[src/rtl/shift_arbiter.sv]
// Two-port arbiter sharing one combinational 32-bit barrel shifter; each port
// has a one-entry registered response buffer, so accept-to-result is one cycle.
module shift_arbiter #(
  parameter bit FAIR      = 1'b1,
  parameter bit INIT_PRIO = 1'b0
) (
  input  logic        clk,
  input  logic        reset,
  input  logic        req0_valid,
  output logic        req0_ready,
  input  logic [31:0] req0_a,
  input  logic [4:0]  req0_shamt,
  input  logic        req0_dir,
  input  logic        req0_type,
  output logic        resp0_valid,
  input  logic        resp0_ready,
  output logic [31:0] resp0_data,
  input  logic        req1_valid,
  output logic        req1_ready,
  input  logic [31:0] req1_a,
  input  logic [4:0]  req1_shamt,
  input  logic        req1_dir,
  input  logic        req1_type,
  output logic        resp1_valid,
  input  logic        resp1_ready,
  output logic [31:0] resp1_data,
  output logic        busy
);

  function automatic logic [31:0] barrel_shift(input logic [31:0] a, input logic [4:0] shamt,
                                               input logic dir, input logic arith);
    logic [31:0] r;
    if (dir == 1'b0) begin
      r = a << shamt;
    end else if (arith == 1'b1) begin
      r = $unsigned($signed(a) >>> shamt);
    end else begin
      r = a >> shamt;
    end
    return r;
  endfunction

  logic        resp0_valid_q, resp0_valid_d, resp1_valid_q, resp1_valid_d;
  logic [31:0] resp0_data_q, resp0_data_d, resp1_data_q, resp1_data_d;
  logic        prio_q, prio_d, busy_q, busy_d;
  logic        cand0, cand1, grant0, grant1;
  logic [31:0] op_a, shift_res;
  logic [4:0]  op_shamt;
  logic        op_dir, op_type;

  // Arbitration: a draining buffer counts as free, so a port can refill it on the same edge
  always_comb begin
    cand0  = req0_valid & (~resp0_valid_q | resp0_ready);
    cand1  = req1_valid & (~resp1_valid_q | resp1_ready);
    grant0 = 1'b0;
    grant1 = 1'b0;
    if (cand0 && cand1) begin
      if (FAIR && prio_q) begin
        grant1 = 1'b1;
      end else begin
        grant0 = 1'b1;
      end
    end else begin
      grant0 = cand0;
      grant1 = cand1;
    end
    if (grant1) begin
      op_a     = req1_a;
      op_shamt = req1_shamt;
      op_dir   = req1_dir;
      op_type  = req1_type;
    end else begin
      op_a     = req0_a;
      op_shamt = req0_shamt;
      op_dir   = req0_dir;
      op_type  = req0_type;
    end
    shift_res = barrel_shift(op_a, op_shamt, op_dir, op_type);
  end

  assign req0_ready = grant0 & ~reset;
  assign req1_ready = grant1 & ~reset;

  // Next state of response buffers, priority pointer and busy flag
  always_comb begin
    resp0_valid_d = resp0_valid_q;
    resp0_data_d  = resp0_data_q;
    resp1_valid_d = resp1_valid_q;
    resp1_data_d  = resp1_data_q;
    prio_d        = prio_q;
    if (req0_valid && req0_ready) begin
      resp0_valid_d = 1'b1;
      resp0_data_d  = shift_res;
    end else if (resp0_valid_q && resp0_ready) begin
      resp0_valid_d = 1'b0;
    end else begin
      resp0_valid_d = resp0_valid_q;
    end
    if (req1_valid && req1_ready) begin
      resp1_valid_d = 1'b1;
      resp1_data_d  = shift_res;
    end else if (resp1_valid_q && resp1_ready) begin
      resp1_valid_d = 1'b0;
    end else begin
      resp1_valid_d = resp1_valid_q;
    end
    if (FAIR && grant0) begin
      prio_d = 1'b1;
    end else if (FAIR && grant1) begin
      prio_d = 1'b0;
    end else begin
      prio_d = prio_q;
    end
    busy_d = resp0_valid_d | resp1_valid_d;
  end

  // State registers
  always_ff @(posedge clk) begin
    if (reset) begin
      resp0_valid_q <= 1'b0;
      resp0_data_q  <= 32'd0;
      resp1_valid_q <= 1'b0;
      resp1_data_q  <= 32'd0;
      prio_q        <= INIT_PRIO;
      busy_q        <= 1'b0;
    end else begin
      resp0_valid_q <= resp0_valid_d;
      resp0_data_q  <= resp0_data_d;
      resp1_valid_q <= resp1_valid_d;
      resp1_data_q  <= resp1_data_d;
      prio_q        <= prio_d;
      busy_q        <= busy_d;
    end
  end

  assign resp0_valid = resp0_valid_q;
  assign resp0_data  = resp0_data_q;
  assign resp1_valid = resp1_valid_q;
  assign resp1_data  = resp1_data_q;
  assign busy        = busy_q;

endmodule

[config.mk]
export PLATFORM = ihp-sg13g2
export DESIGN_NAME = shift_arbiter
export DESIGN_NICKNAME = d
export VERILOG_FILES = /design/src/rtl/shift_arbiter.sv
export SDC_FILE = /design/constraint.sdc
export NUM_CORES = 1
export LEC_CHECK = 0
export BUFFER_PORTS_ARGS = -buffer_cell sg13g2_buf_4
export CAP_MARGIN = 20
export CORE_ASPECT_RATIO = 0.8
export CORE_MARGIN = 20
export CORE_UTILIZATION = 23
export DETAILED_ROUTE_END_ITERATION = 8
export PLACE_DENSITY = 0.38
export SETUP_SLACK_MARGIN = 0.2
export SLEW_MARGIN = 20
export SYNTH_ARGS = -nofsm -noshare
export SYNTH_HDL_FRONTEND = slang
export SYNTH_SLANG_ARGS = --single-unit
[constraint.sdc]
create_clock -name clk -period 1.6 [get_ports clk]
set_input_delay 0.08 -clock clk [delete_from_list [all_inputs] [get_ports clk]]
set_output_delay 0.08 -clock clk [all_outputs]
set_load 0.03 [all_outputs]
==> run_results.csv, run 1 <==
group,metric,value,unit
floorplanning,tap-cell-count,0,
grt,grt_overflow,0,
floorplanning,start_util,23.35,%
detailed_routing,wl_metal4,2106,um
synthesis,synth_cell_type_count,35,
worst_setup_path,r2r_start,"resp0_valid",
sta,final_max_slew_viol_count,0,
power_and_ir_drop,total_power,8.756,mW
worst_setup_path,path_buf_inv,4,
sta,fin_crit,1896,ps
synthesis,syn-cell-area,20080,um2
clock_tree,clkTransAtPathRegs,20,ps
layout,nFillCells,5826,
sta,hold_viol_final,0,
sta,worst_pin_slew,347.6,ps
detailed_routing,wl_metal3,36260,um
synthesis,synth_common_cells,"235 x mux2_1, 121 x o21ai_1, 95 x buf_1",
sta,postLayoutSetupSlackWorst,-296.2,ps
layout,fin_area,27090,um2
clock_tree,cts_root_buf,"buf_16",
layout,fin_nets,1908,
detailed_routing,vias,11728,
layout,antenna_cells,0,
worst_setup_path,cp_common_cell,"buf_8",
clock_tree,cts_sinks,68,
detailed_routing,drtIter0Drc,684,
clock_tree,tritoncts,"done",
sta,drv_fanout,1,
synthesis,syn_area_per_cell,15.87,um2
worst_setup_path,worstSetupStartpointType,"flip-flop",
synthesis,ys_seq_elements,68,
floorplanning,io_pins,153,
worst_setup_path,rr_worst_depth,12,
worst_setup_path,cp.required,1690,ps
worst_setup_path,reg2reg_slack,-300,ps
sta,max_freq,527.4,MHz
synthesis,synthCells,1265,
synthesis,synth_top_cell_area_share,21.24,%
grt,grt_pass1_vias,12440,
worst_setup_path,timing.rr.end,"resp0_data[24]",
synthesis,synth_warnings,1,
worst_setup_path,worst-setup-path-type,"reg -> reg",
grt,grt_use_total,8.384,%
run_status,violations,"max-fanout violations, negative setup slack",
power_and_ir_drop,powerDensity,323.1,nW/um2
placed_design,port_buffers,152,
worst_setup_path,max_stage_delay,260,ps
detailed_routing,drtAntennaViolNets,0,
placed_design,hpwl,63490,um
grt,grt_start_max_net_pins,17,
sta,hold_slack,151.1,ps
flow_run,maxCapViolations,0,
sta,period_share,118.5,%
detailed_routing,drt-pass1-iter-count,5,
detailed_routing,drc,0,
synthesis,post-synth-top-area-cell,"mux2_1",
run_status,status,"finished, violations left",
floorplanning,die_h,304.3,um
synthesis,synth_area_leaders,"mux2_1 21%, mux4_1 18%, dfrbpq_1 17%",
worst_setup_path,cp.depth,12,
layout,syn_to_final_growth,34.93,%
worst_setup_path,cp_data_arrival_time,1990,ps
grt,antenna_found_initial,0,
worst_setup_path,crit_path_cell_trace,"nand2b_2, a221oi_1, buf_8, buf_16, mux2_2, buf_8, mux4_1, a22oi_1, nand4_1, buf_4, nand2_2, o21ai_1",
synthesis,yosysSeqAreaShare,16.59,%
synthesis,synthMostInstantiatedCell,"mux2_1",
clock_tree,clock_latency,220,ps
clock_tree,cts_buffers,17,
worst_setup_path,critPathCapture,"resp0_data[24]",
grt,grt_pass1_wl,104400,um
worst_setup_path,crit_family,"buffers and inverters",
sta,slew_headroom,86.14,%
detailed_routing,metal2_length,35360,um
clock_tree,cts_buffer_depth,2,
worst_setup_path,crit_slowest_cell,"mux4_1",
placed_design,gp_congestion,0.5622,
worst_setup_path,critical_path.max_fanout,6,
power_and_ir_drop,peakVddDrop,5178,uV
worst_setup_path,end_kind,"flip-flop",
detailed_routing,vias_per_cell,6.395,
sta,tns,-14330,ps
detailed_routing,drt_wl_total,73950,um
placed_design,placed_area,24560,um2
worst_setup_path,setup.worst_path.start,"resp0_valid",
detailed_routing,dr.max_layer_used,"Metal5",
sta,fin_skew,7.587,ps
floorplanning,fp-row-count,69,
detailed_routing,wl_per_cell,40.32,um
power_and_ir_drop,p_leak,3867,nW
floorplanning,dieArea,112700,um2
floorplanning,core_area,86010,um2
synthesis,ys.flop_type,"dfrbpq_1",
clock_tree,cts.htree.levels,4,
worst_hold_path,min_path_type,"in -> reg",
layout,drive_gt1_share,25.63,%
sta,rsz0062_at_grt,"yes",
sta,setup_violations,65,
floorplanning,die_w,370.4,um
-- area by class of cell --
type | instances | area, um2 | area share, %
clock inverters | 12 | 65.32 | 0.2411
inverters | 23 | 137.9 | 0.5089
clock buffers | 17 | 771.1 | 2.846
multi-input cells | 963 | 14180 | 52.33
tie cells | 68 | 493.5 | 1.821
repair buffers | 683 | 8116 | 29.95
flip-flops and latches | 68 | 3333 | 12.30
-- layer usage --
layer	up-vias	global-route usage, %
Metal1	5829	-
Metal2	5582	18.56
Metal3	305	15.06
Metal4	12	0.1419
Metal5	-	0.06627
-- worst min path at each step --
stage | endpoint | slack (ps) | startpoint | cells past startpoint
after floorplan | resp1_valid | 240 | resp1_ready | 2
after global placement | resp1_data[30] | 240 | reset | 2
after detailed placement | resp1_data[30] | 240 | reset | 2
after CTS | resp1_data[30] | 120 | req1_dir | 4
after global routing | resp1_data[30] | 150 | req1_dir | 4
final | resp1_data[30] | 150 | req1_dir | 4
-- placed cells by master (no fill, tap or decap), types with 3 or more instances in the layout --
| cell | n |
|---|---|
| a21o_1 | 8 |
| a21oi_1 | 49 |
| a21oi_2 | 21 |
| a221oi_1 | 19 |
| a22oi_1 | 28 |
| and2_1 | 26 |
| and3_1 | 3 |
| and3_2 | 3 |
| and4_1 | 4 |
| buf_1 | 329 |
| buf_16 | 30 |
| buf_2 | 84 |
| buf_4 | 185 |
| buf_8 | 71 |
| dfrbpq_1 | 67 |
| inv_1 | 34 |
| mux2_1 | 227 |
| mux2_2 | 34 |
| mux4_1 | 93 |
| nand2_1 | 72 |
| nand2_2 | 12 |
| nand2b_1 | 19 |
| nand3_1 | 60 |
| nand3b_1 | 7 |
| nand4_1 | 18 |
| nor2_1 | 64 |
| nor2_2 | 19 |
| nor2b_1 | 17 |
| nor3_1 | 10 |
| nor3_2 | 4 |
| nor4_1 | 5 |
| o21ai_1 | 121 |
| or2_1 | 8 |
| or3_1 | 4 |
| or4_1 | 3 |
| tiehi | 68 |
-- flip-flops by register name, summed over array words and instances, names as in the netlist --
name,count
busy,1
prio_q,1
resp0_data,32
resp1_data,32
resp0_valid,1
resp1_valid,1
-- cell families (layout without fill, tap and decap cells) --
kind of cell	after synthesis	count (layout)	synth area share, %
buffers and inverters	233	735	14.21
other	1	68	0.03615
DFF	68	68	16.59
AOI/OAI and AO/OA	246	246	12.02
muxes	354	354	41.47
and+or+nand+nor	363	363	15.68
-- through the flow --
stage          utilization, %  setup slack (ps)  std cells
2_1_floorplan               -             20.66       1332
6_report                31.50            -296.2       1834
3_5_place_dp            28.55            -441.9       1730
5_1_grt                 31.50            -406.8       1834
4_1_cts                 30.69            -305.8       1812
3_3_place_gp            28.54            -449.2       1729
-- repair_timing --
| action | 4_1_cts | 5_1_grt |
|---|---|---|
| gates resized for setup | 95 | 64 |
| endpoints found under the setup margin | 66 | 68 |
| endpoints found under the hold margin | 2 | 0 |
| setup buffers | 52 | 22 |
| pin swaps | 58 | 38 |
| hold buffers | 1 | 0 |
-- report_power, final --
part	internal, mW	switching [mW]
Sequential	2.53	0.0775
Clock	1.55	0.633
Combinational	1.97	1.99
-- worst min-delay path, cell delays in order --
cell	delay (ps)
buf_4	90
a21oi_1	60
a22oi_1	60
nor2_1	40
(Power assumes the default switching activity.)
==> run 2: changes to the inputs <==
--- a/config.mk
+++ b/config.mk
@@ -8,10 +8,10 @@
 export BUFFER_PORTS_ARGS = -buffer_cell sg13g2_buf_4
 export CAP_MARGIN = 20
 export CORE_ASPECT_RATIO = 0.8
-export CORE_MARGIN = 20
+export CORE_MARGIN = 24
 export CORE_UTILIZATION = 23
 export DETAILED_ROUTE_END_ITERATION = 8
-export PLACE_DENSITY = 0.38
+export PLACE_DENSITY = 0.36
 export SETUP_SLACK_MARGIN = 0.2
 export SLEW_MARGIN = 20
 export SYNTH_ARGS = -nofsm -noshare
==> constraint.sdc (replaced) <==
create_clock -name clk -period 2.25 [get_ports clk]
set_input_delay 0.1125 -clock clk [delete_from_list [all_inputs] [get_ports clk]]
set_output_delay 0.1125 -clock clk [all_outputs]
set_load 0.03 [all_outputs]
==> run 2 against run 1 <==
  * The flow finishes with violations (max-fanout violations)
  * Sequential cell count unchanged
  * Register-to-register slack better by 540 ps
  * Clock skew about the same
  * Fmax down 5.3%
  * Sequential power down 29%
  * Combinational power down 39%
  * Power down 34%
==> run_results.csv, run 2 (synthesis results as in run 1) <==
group,metric,value,unit
floorplanning,fp-row-count,69,
flow_run,maxCapViolations,0,
sta,drv_fanout,1,
layout,multi_input_area,13960,um2
clock_tree,cts_sinks,68,
detailed_routing,drtIter0Drc,542,
sta,postLayoutSetupSlackWorst,246.9,ps
placed_design,port_buffers,152,
grt,antenna_found_initial,0,
run_status,status,"finished, violations left",
floorplanning,tap-cell-count,0,
sta,tns,0,ps
power_and_ir_drop,powerDensity,247.5,nW/um2
power_and_ir_drop,peakVddDrop,6154,uV
layout,drive_gt1_share,19.30,%
layout,fin_nets,1649,
worst_setup_path,crit_family,"compound AO/OA/AOI/OAI gates",
sta,setup_violations,0,
worst_setup_path,end_kind,"flip-flop",
layout,nFillCells,5970,
placed_design,hpwl,61520,um
clock_tree,cts_buffers,17,
clock_tree,tritoncts,"done",
detailed_routing,vias,10752,
worst_setup_path,cp.required,2330,ps
clock_tree,cts_root_buf,"buf_16",
detailed_routing,drt_wl_total,71030,um
clock_tree,cts_buffer_depth,2,
worst_setup_path,critical_path.max_fanout,6,
grt,grtUsagemetal4,0.03558,%
worst_setup_path,crit_path_cell_trace,"nand2b_2, buf_1, nand2_1, o21ai_1, buf_4, buf_1, nor4_1, nor4_1, a221oi_1, o21ai_1",
grt,use_metal3,14.23,%
sta,fin_skew,8.034,ps
placed_design,gp_congestion,0.5290,
sta,max_freq,499.2,MHz
sta,final_max_slew_viol_count,0,
sta,worst_pin_slew,507.0,ps
detailed_routing,vias_per_cell,6.827,
grt,grt_use_total,7.661,%
sta,slew_headroom,79.78,%
grt,grt_start_max_net_pins,17,
layout,syn_to_final_growth,17.05,%
worst_setup_path,cp_data_arrival_time,2080,ps
detailed_routing,drtAntennaViolNets,0,
clock_tree,holdBufCountCts,0,
floorplanning,dieArea,118200,um2
layout,regArea,3333,um2
sta,period_share,89.02,%
grt,grt_overflow,0,
floorplanning,start_util,23.31,%
layout,mostFrequentLayoutCell,"mux2_1",
detailed_routing,drt-pass1-iter-count,4,
worst_setup_path,max_stage_delay,360,ps
floorplanning,core_area,86130,um2
sta,fin_crit,2003,ps
layout,antenna_cells,0,
clock_tree,clkTransAtPathRegs,20,ps
worst_hold_path,min_path_type,"in -> reg",
placed_design,dp_slack,27.99,ps
grt,grt_util_metal2,16.46,%
clock_tree,clock_latency,220,ps
detailed_routing,wl_per_cell,45.10,um
worst_setup_path,worst-setup-path-type,"reg -> reg",
power_and_ir_drop,p_leak,4040,nW
floorplanning,io_pins,153,
layout,layout_common_cells,"231 x mux2_1, 184 x buf_1, 169 x buf_4, 121 x o21ai_1, 93 x mux4_1",
floorplanning,die_w,378.4,um
sta,rsz0062_at_grt,"yes",
sta,hold_viol_final,0,
grt,grt_pass1_wl,99010,um
detailed_routing,drc,0,
floorplanning,die_h,312.3,um
clock_tree,cts.htree.levels,4,
grt,grt_pass1_vias,11503,
grt,grt.busiest_layer,"Metal2",
worst_setup_path,crit_slowest_cell,"nor4_1",
worst_setup_path,worstSetupStartpointType,"flip-flop",
run_status,violations,"max-fanout violations",
worst_setup_path,path_buf_inv,3,
[run 2: cell types whose count changed in the layout (fill, tap and decap cells not counted), moves of 10 or more]
cell / delta
a21oi_2: -17
buf_4: -16
buf_8: -56
nor2_1: +13
buf_16: -10
a21oi_1: +17
nand2_1: +11
buf_1: -145
nor2_2: -13
nand2_2: -11
buf_2: -31
[run 2: power breakdown]
part           internal (mW)  switching (mW)
sequential              1.80          0.0552
combinational           1.09            1.31
clock                   1.10           0.461
total                   3.99            1.83
[run 2: layer usage]
layer | wire [um] | part of all wire [%]
Metal4 | 1013 | 1.4
Metal2 | 33540 | 47
Metal3 | 36340 | 51
Metal5 | 135 | 0.19
[run 2: final timing paths]
check	startpoint	endpoint	slack, ps	depth (start not counted)
worst max-delay path	resp0_valid	resp0_data[5]	250	10
worst min-delay path	reset	resp1_data[30]	70	2
worst max register to register	resp0_valid	resp0_data[5]	250	10
worst min register to register	resp0_data[10]	resp0_data[10]	290	2
[run 2: layout make-up]
class	count	area share, %
clock buffers	17	3.281
clock inverters	12	0.2779
inverters	23	0.5327
multi-input cells	963	59.38
flip-flops and latches	68	14.18
tie cells	68	2.100
repair buffers	424	20.25
[run 2: metrics by stage]
step	util, %	hold slack (ps)	total power, mW	std cells	instance area, um2
after global placement	25.43	284.5	4.146	1494	21900
after floorplan	-	269.3	3.411	1332	20570
final	27.29	67.79	5.818	1575	23500
after global routing	27.29	54.37	6.069	1575	23500
after detailed placement	25.43	287.1	4.127	1494	21900
after CTS	26.50	44.84	5.733	1530	22830
[run 2: what timing repair did]
action,CTS,global route
setup buffers,7,45
resized for setup,7,50
endpoints found under the setup margin,11,64
hold endpoints to repair,0,0
pin swaps,8,27
==> run 3: changes to the inputs <==
==> constraint.sdc (replaced) <==
create_clock -name clk -period 2.2 [get_ports clk]
set_input_delay 0.11 -clock clk [delete_from_list [all_inputs] [get_ports clk]]
set_output_delay 0.11 -clock clk [all_outputs]
set_load 0.03 [all_outputs]
==> run 3 against run 2 <==
  * The run still ends with max-fanout violations unresolved
  * Clock skew fell by 4.3 ps
  * Largest power group unchanged
  * First-iteration DRC count rose by 20%
  * Wire length decreased by 0.47%
  * Highest routed layer unchanged
  * Via count shrank 0.50%
  * Critical path depth grew 3
  * Largest cell class unchanged
  * Final cell count is 2.0% lower
  * Global-route usage barely moved
==> run_results.csv, run 3 (synthesis results as in run 1) <==
group,metric,value,unit
grt,antenna_found_initial,0,
layout,mostFrequentLayoutCell,"mux2_1",
placed_design,gp_congestion,0.5390,
layout,utilization,26.93,%
worst_setup_path,worstSetupStartpointType,"flip-flop",
sta,setup_violations,0,
run_status,status,"finished, violations left",
clock_tree,clock_latency,220,ps
placed_design,port_buffers,152,
layout,multi_input_area,13940,um2
sta,fin_skew,3.719,ps
flow_run,maxCapViolations,0,
worst_setup_path,worst-setup-path-type,"reg -> reg",
detailed_routing,drt_wl_total,70690,um
sta,hold_viol_final,0,
run_status,violations,"max-fanout violations",
layout,layout_common_cells,"231 x mux2_1, 167 x buf_1, 162 x buf_4, 121 x o21ai_1, 93 x mux4_1",
floorplanning,io_pins,153,
layout,antenna_cells,0,
power_and_ir_drop,p_switching,1.860,mW
sta,period_share,87.05,%
detailed_routing,metal2_length,33680,um
detailed_routing,drt-pass1-iter-count,5,
clock_tree,cts_buffers,17,
detailed_routing,drtAntennaViolNets,0,
grt,grt_use_total,7.674,%
layout,finalNonFillerCells,1544,
layout,syn_to_final_growth,15.51,%
worst_setup_path,cp_data_arrival_time,2020,ps
grt,grt_pass1_vias,11564,
sta,worst_pin_slew,397.3,ps
power_and_ir_drop,p_clk_share,27.3,%
sta,final_max_slew_viol_count,0,
placed_design,post-place-cells,1498,
layout,drive_gt1_share,18.33,%
floorplanning,dieArea,118200,um2
clock_tree,cts_root_buf,"buf_16",
floorplanning,fp-row-count,69,
detailed_routing,vias_per_cell,6.929,
clock_tree,cts_sinks,68,
power_and_ir_drop,p_int,4.053,mW
grt,grt_overflow,0,
grt,grt_start_max_net_pins,17,
clock_tree,cts.htree.levels,4,
worst_setup_path,critical_path.max_fanout,8,
power_and_ir_drop,peakVddDrop,6371,uV
floorplanning,core_area,86130,um2
sta,rsz0062_at_grt,"yes",
power_and_ir_drop,powerDensity,255.1,nW/um2
clock_tree,tritoncts,"done",
detailed_routing,wl_metal4,1784,um
sta,fin_crit,1915,ps
worst_setup_path,end_kind,"flip-flop",
sta,drv_fanout,1,
detailed_routing,drc,0,
detailed_routing,wl_per_cell,45.78,um
floorplanning,die_w,378.4,um
clock_tree,holdBufCountCts,0,
clock_tree,cts_buffer_depth,2,
floorplanning,tap-cell-count,0,
layout,nFillCells,5971,
detailed_routing,wl_metal3,35100,um
clock_tree,clkTransAtPathRegs,30,ps
power_and_ir_drop,power_frac_seq,32.0,%
worst_hold_path,holdPathStages,2,
detailed_routing,vias,10698,
grt,grt_pass1_wl,99600,um
worst_setup_path,rr_worst_depth,13,
layout,regArea,3333,um2
floorplanning,die_h,312.3,um
sta,max_freq,522.1,MHz
placed_design,hpwl,61160,um
power_and_ir_drop,comb_power_share,40.8,%
detailed_routing,drtIter0Drc,648,
power_and_ir_drop,p_sw_share,31.44,%
worst_setup_path,cp.required,2300,ps
worst_hold_path,min_path_type,"in -> reg",
sta,slew_headroom,84.16,%
floorplanning,start_util,23.31,%
layout,fin_nets,1618,
power_and_ir_drop,p_leak,4060,nW
==> run 3: power by group through the flow <==
stage	sequential [mW]	clock (mW)	combinational (mW)
floorplan	1.99	0	1.49
global placement	1.91	0	2.36
detailed placement	1.91	0	2.34
CTS	1.90	1.65	2.36
global route	1.90	1.70	2.58
finish	1.89	1.61	2.41
==> run 3: worst paths after layout <==
| check | end | from | slack [ps] |
|---|---|---|---|
| worst min register to register | resp0_data[12] | resp0_data[12] | 290 |
| worst max register to register | resp1_data[2] | prio_q | 280 |
| worst min-delay path | resp1_data[30] | reset | 70 |
| worst max-delay path | resp1_data[2] | prio_q | 280 |
==> run 3: area by class of cell <==
type                       instances  area share [%]
multi-input combinational        963           60.08
timing repair buffer             393           19.27
sequential                        68           14.37
clock buffer                      17           3.324
tie                               68           2.128
inverter                          23          0.5397
clock inverter                    12          0.2816
==> run 3: metal layers <==
layer,GRT usage [%],part of all wire [%],vias to the layer above
Metal4,0.08895,2.5,15
Metal3,13.87,50,239
Metal2,16.99,48,5209
Metal1,-,-,5235
Metal5,0,0.19,-
==> run 3: stage by stage <==
step | hold WS, ps | total power, mW | setup TNS, ps | instance area [um2] | setup WS, ps
3_5_place_dp | 286.1 | 4.245 | -62.54 | 22020 | -38.31
4_1_cts | 61.86 | 5.897 | 0 | 22940 | 167.7
5_1_grt | 74.19 | 6.184 | 0 | 23200 | 172.4
3_3_place_gp | 286.8 | 4.269 | -91.05 | 22020 | -25.96
6_report | 73.48 | 5.917 | 0 | 23200 | 284.8
2_1_floorplan | 266.8 | 3.488 | 0 | 20570 | 549.5
==> run 3: what timing repair did <==
action / in CTS / in global routing
setup buffers: 5 / 12
setup endpoints to repair: 43 / 41
pin swaps: 4 / 13
resized for setup: 5 / 21
==> run 3: worst max-delay path, stage by stage (launching register included) <==
cell and delay [ps]:
dfrbpq_1 200, nor2b_1 40, a221oi_1 140, buf_2 130, buf_16 90, buf_16 80
mux2_2 170, buf_1 120, mux4_1 290, a22oi_1 140, nand4_1 120, buf_4 110
nor2_1 90, nor2_1 60
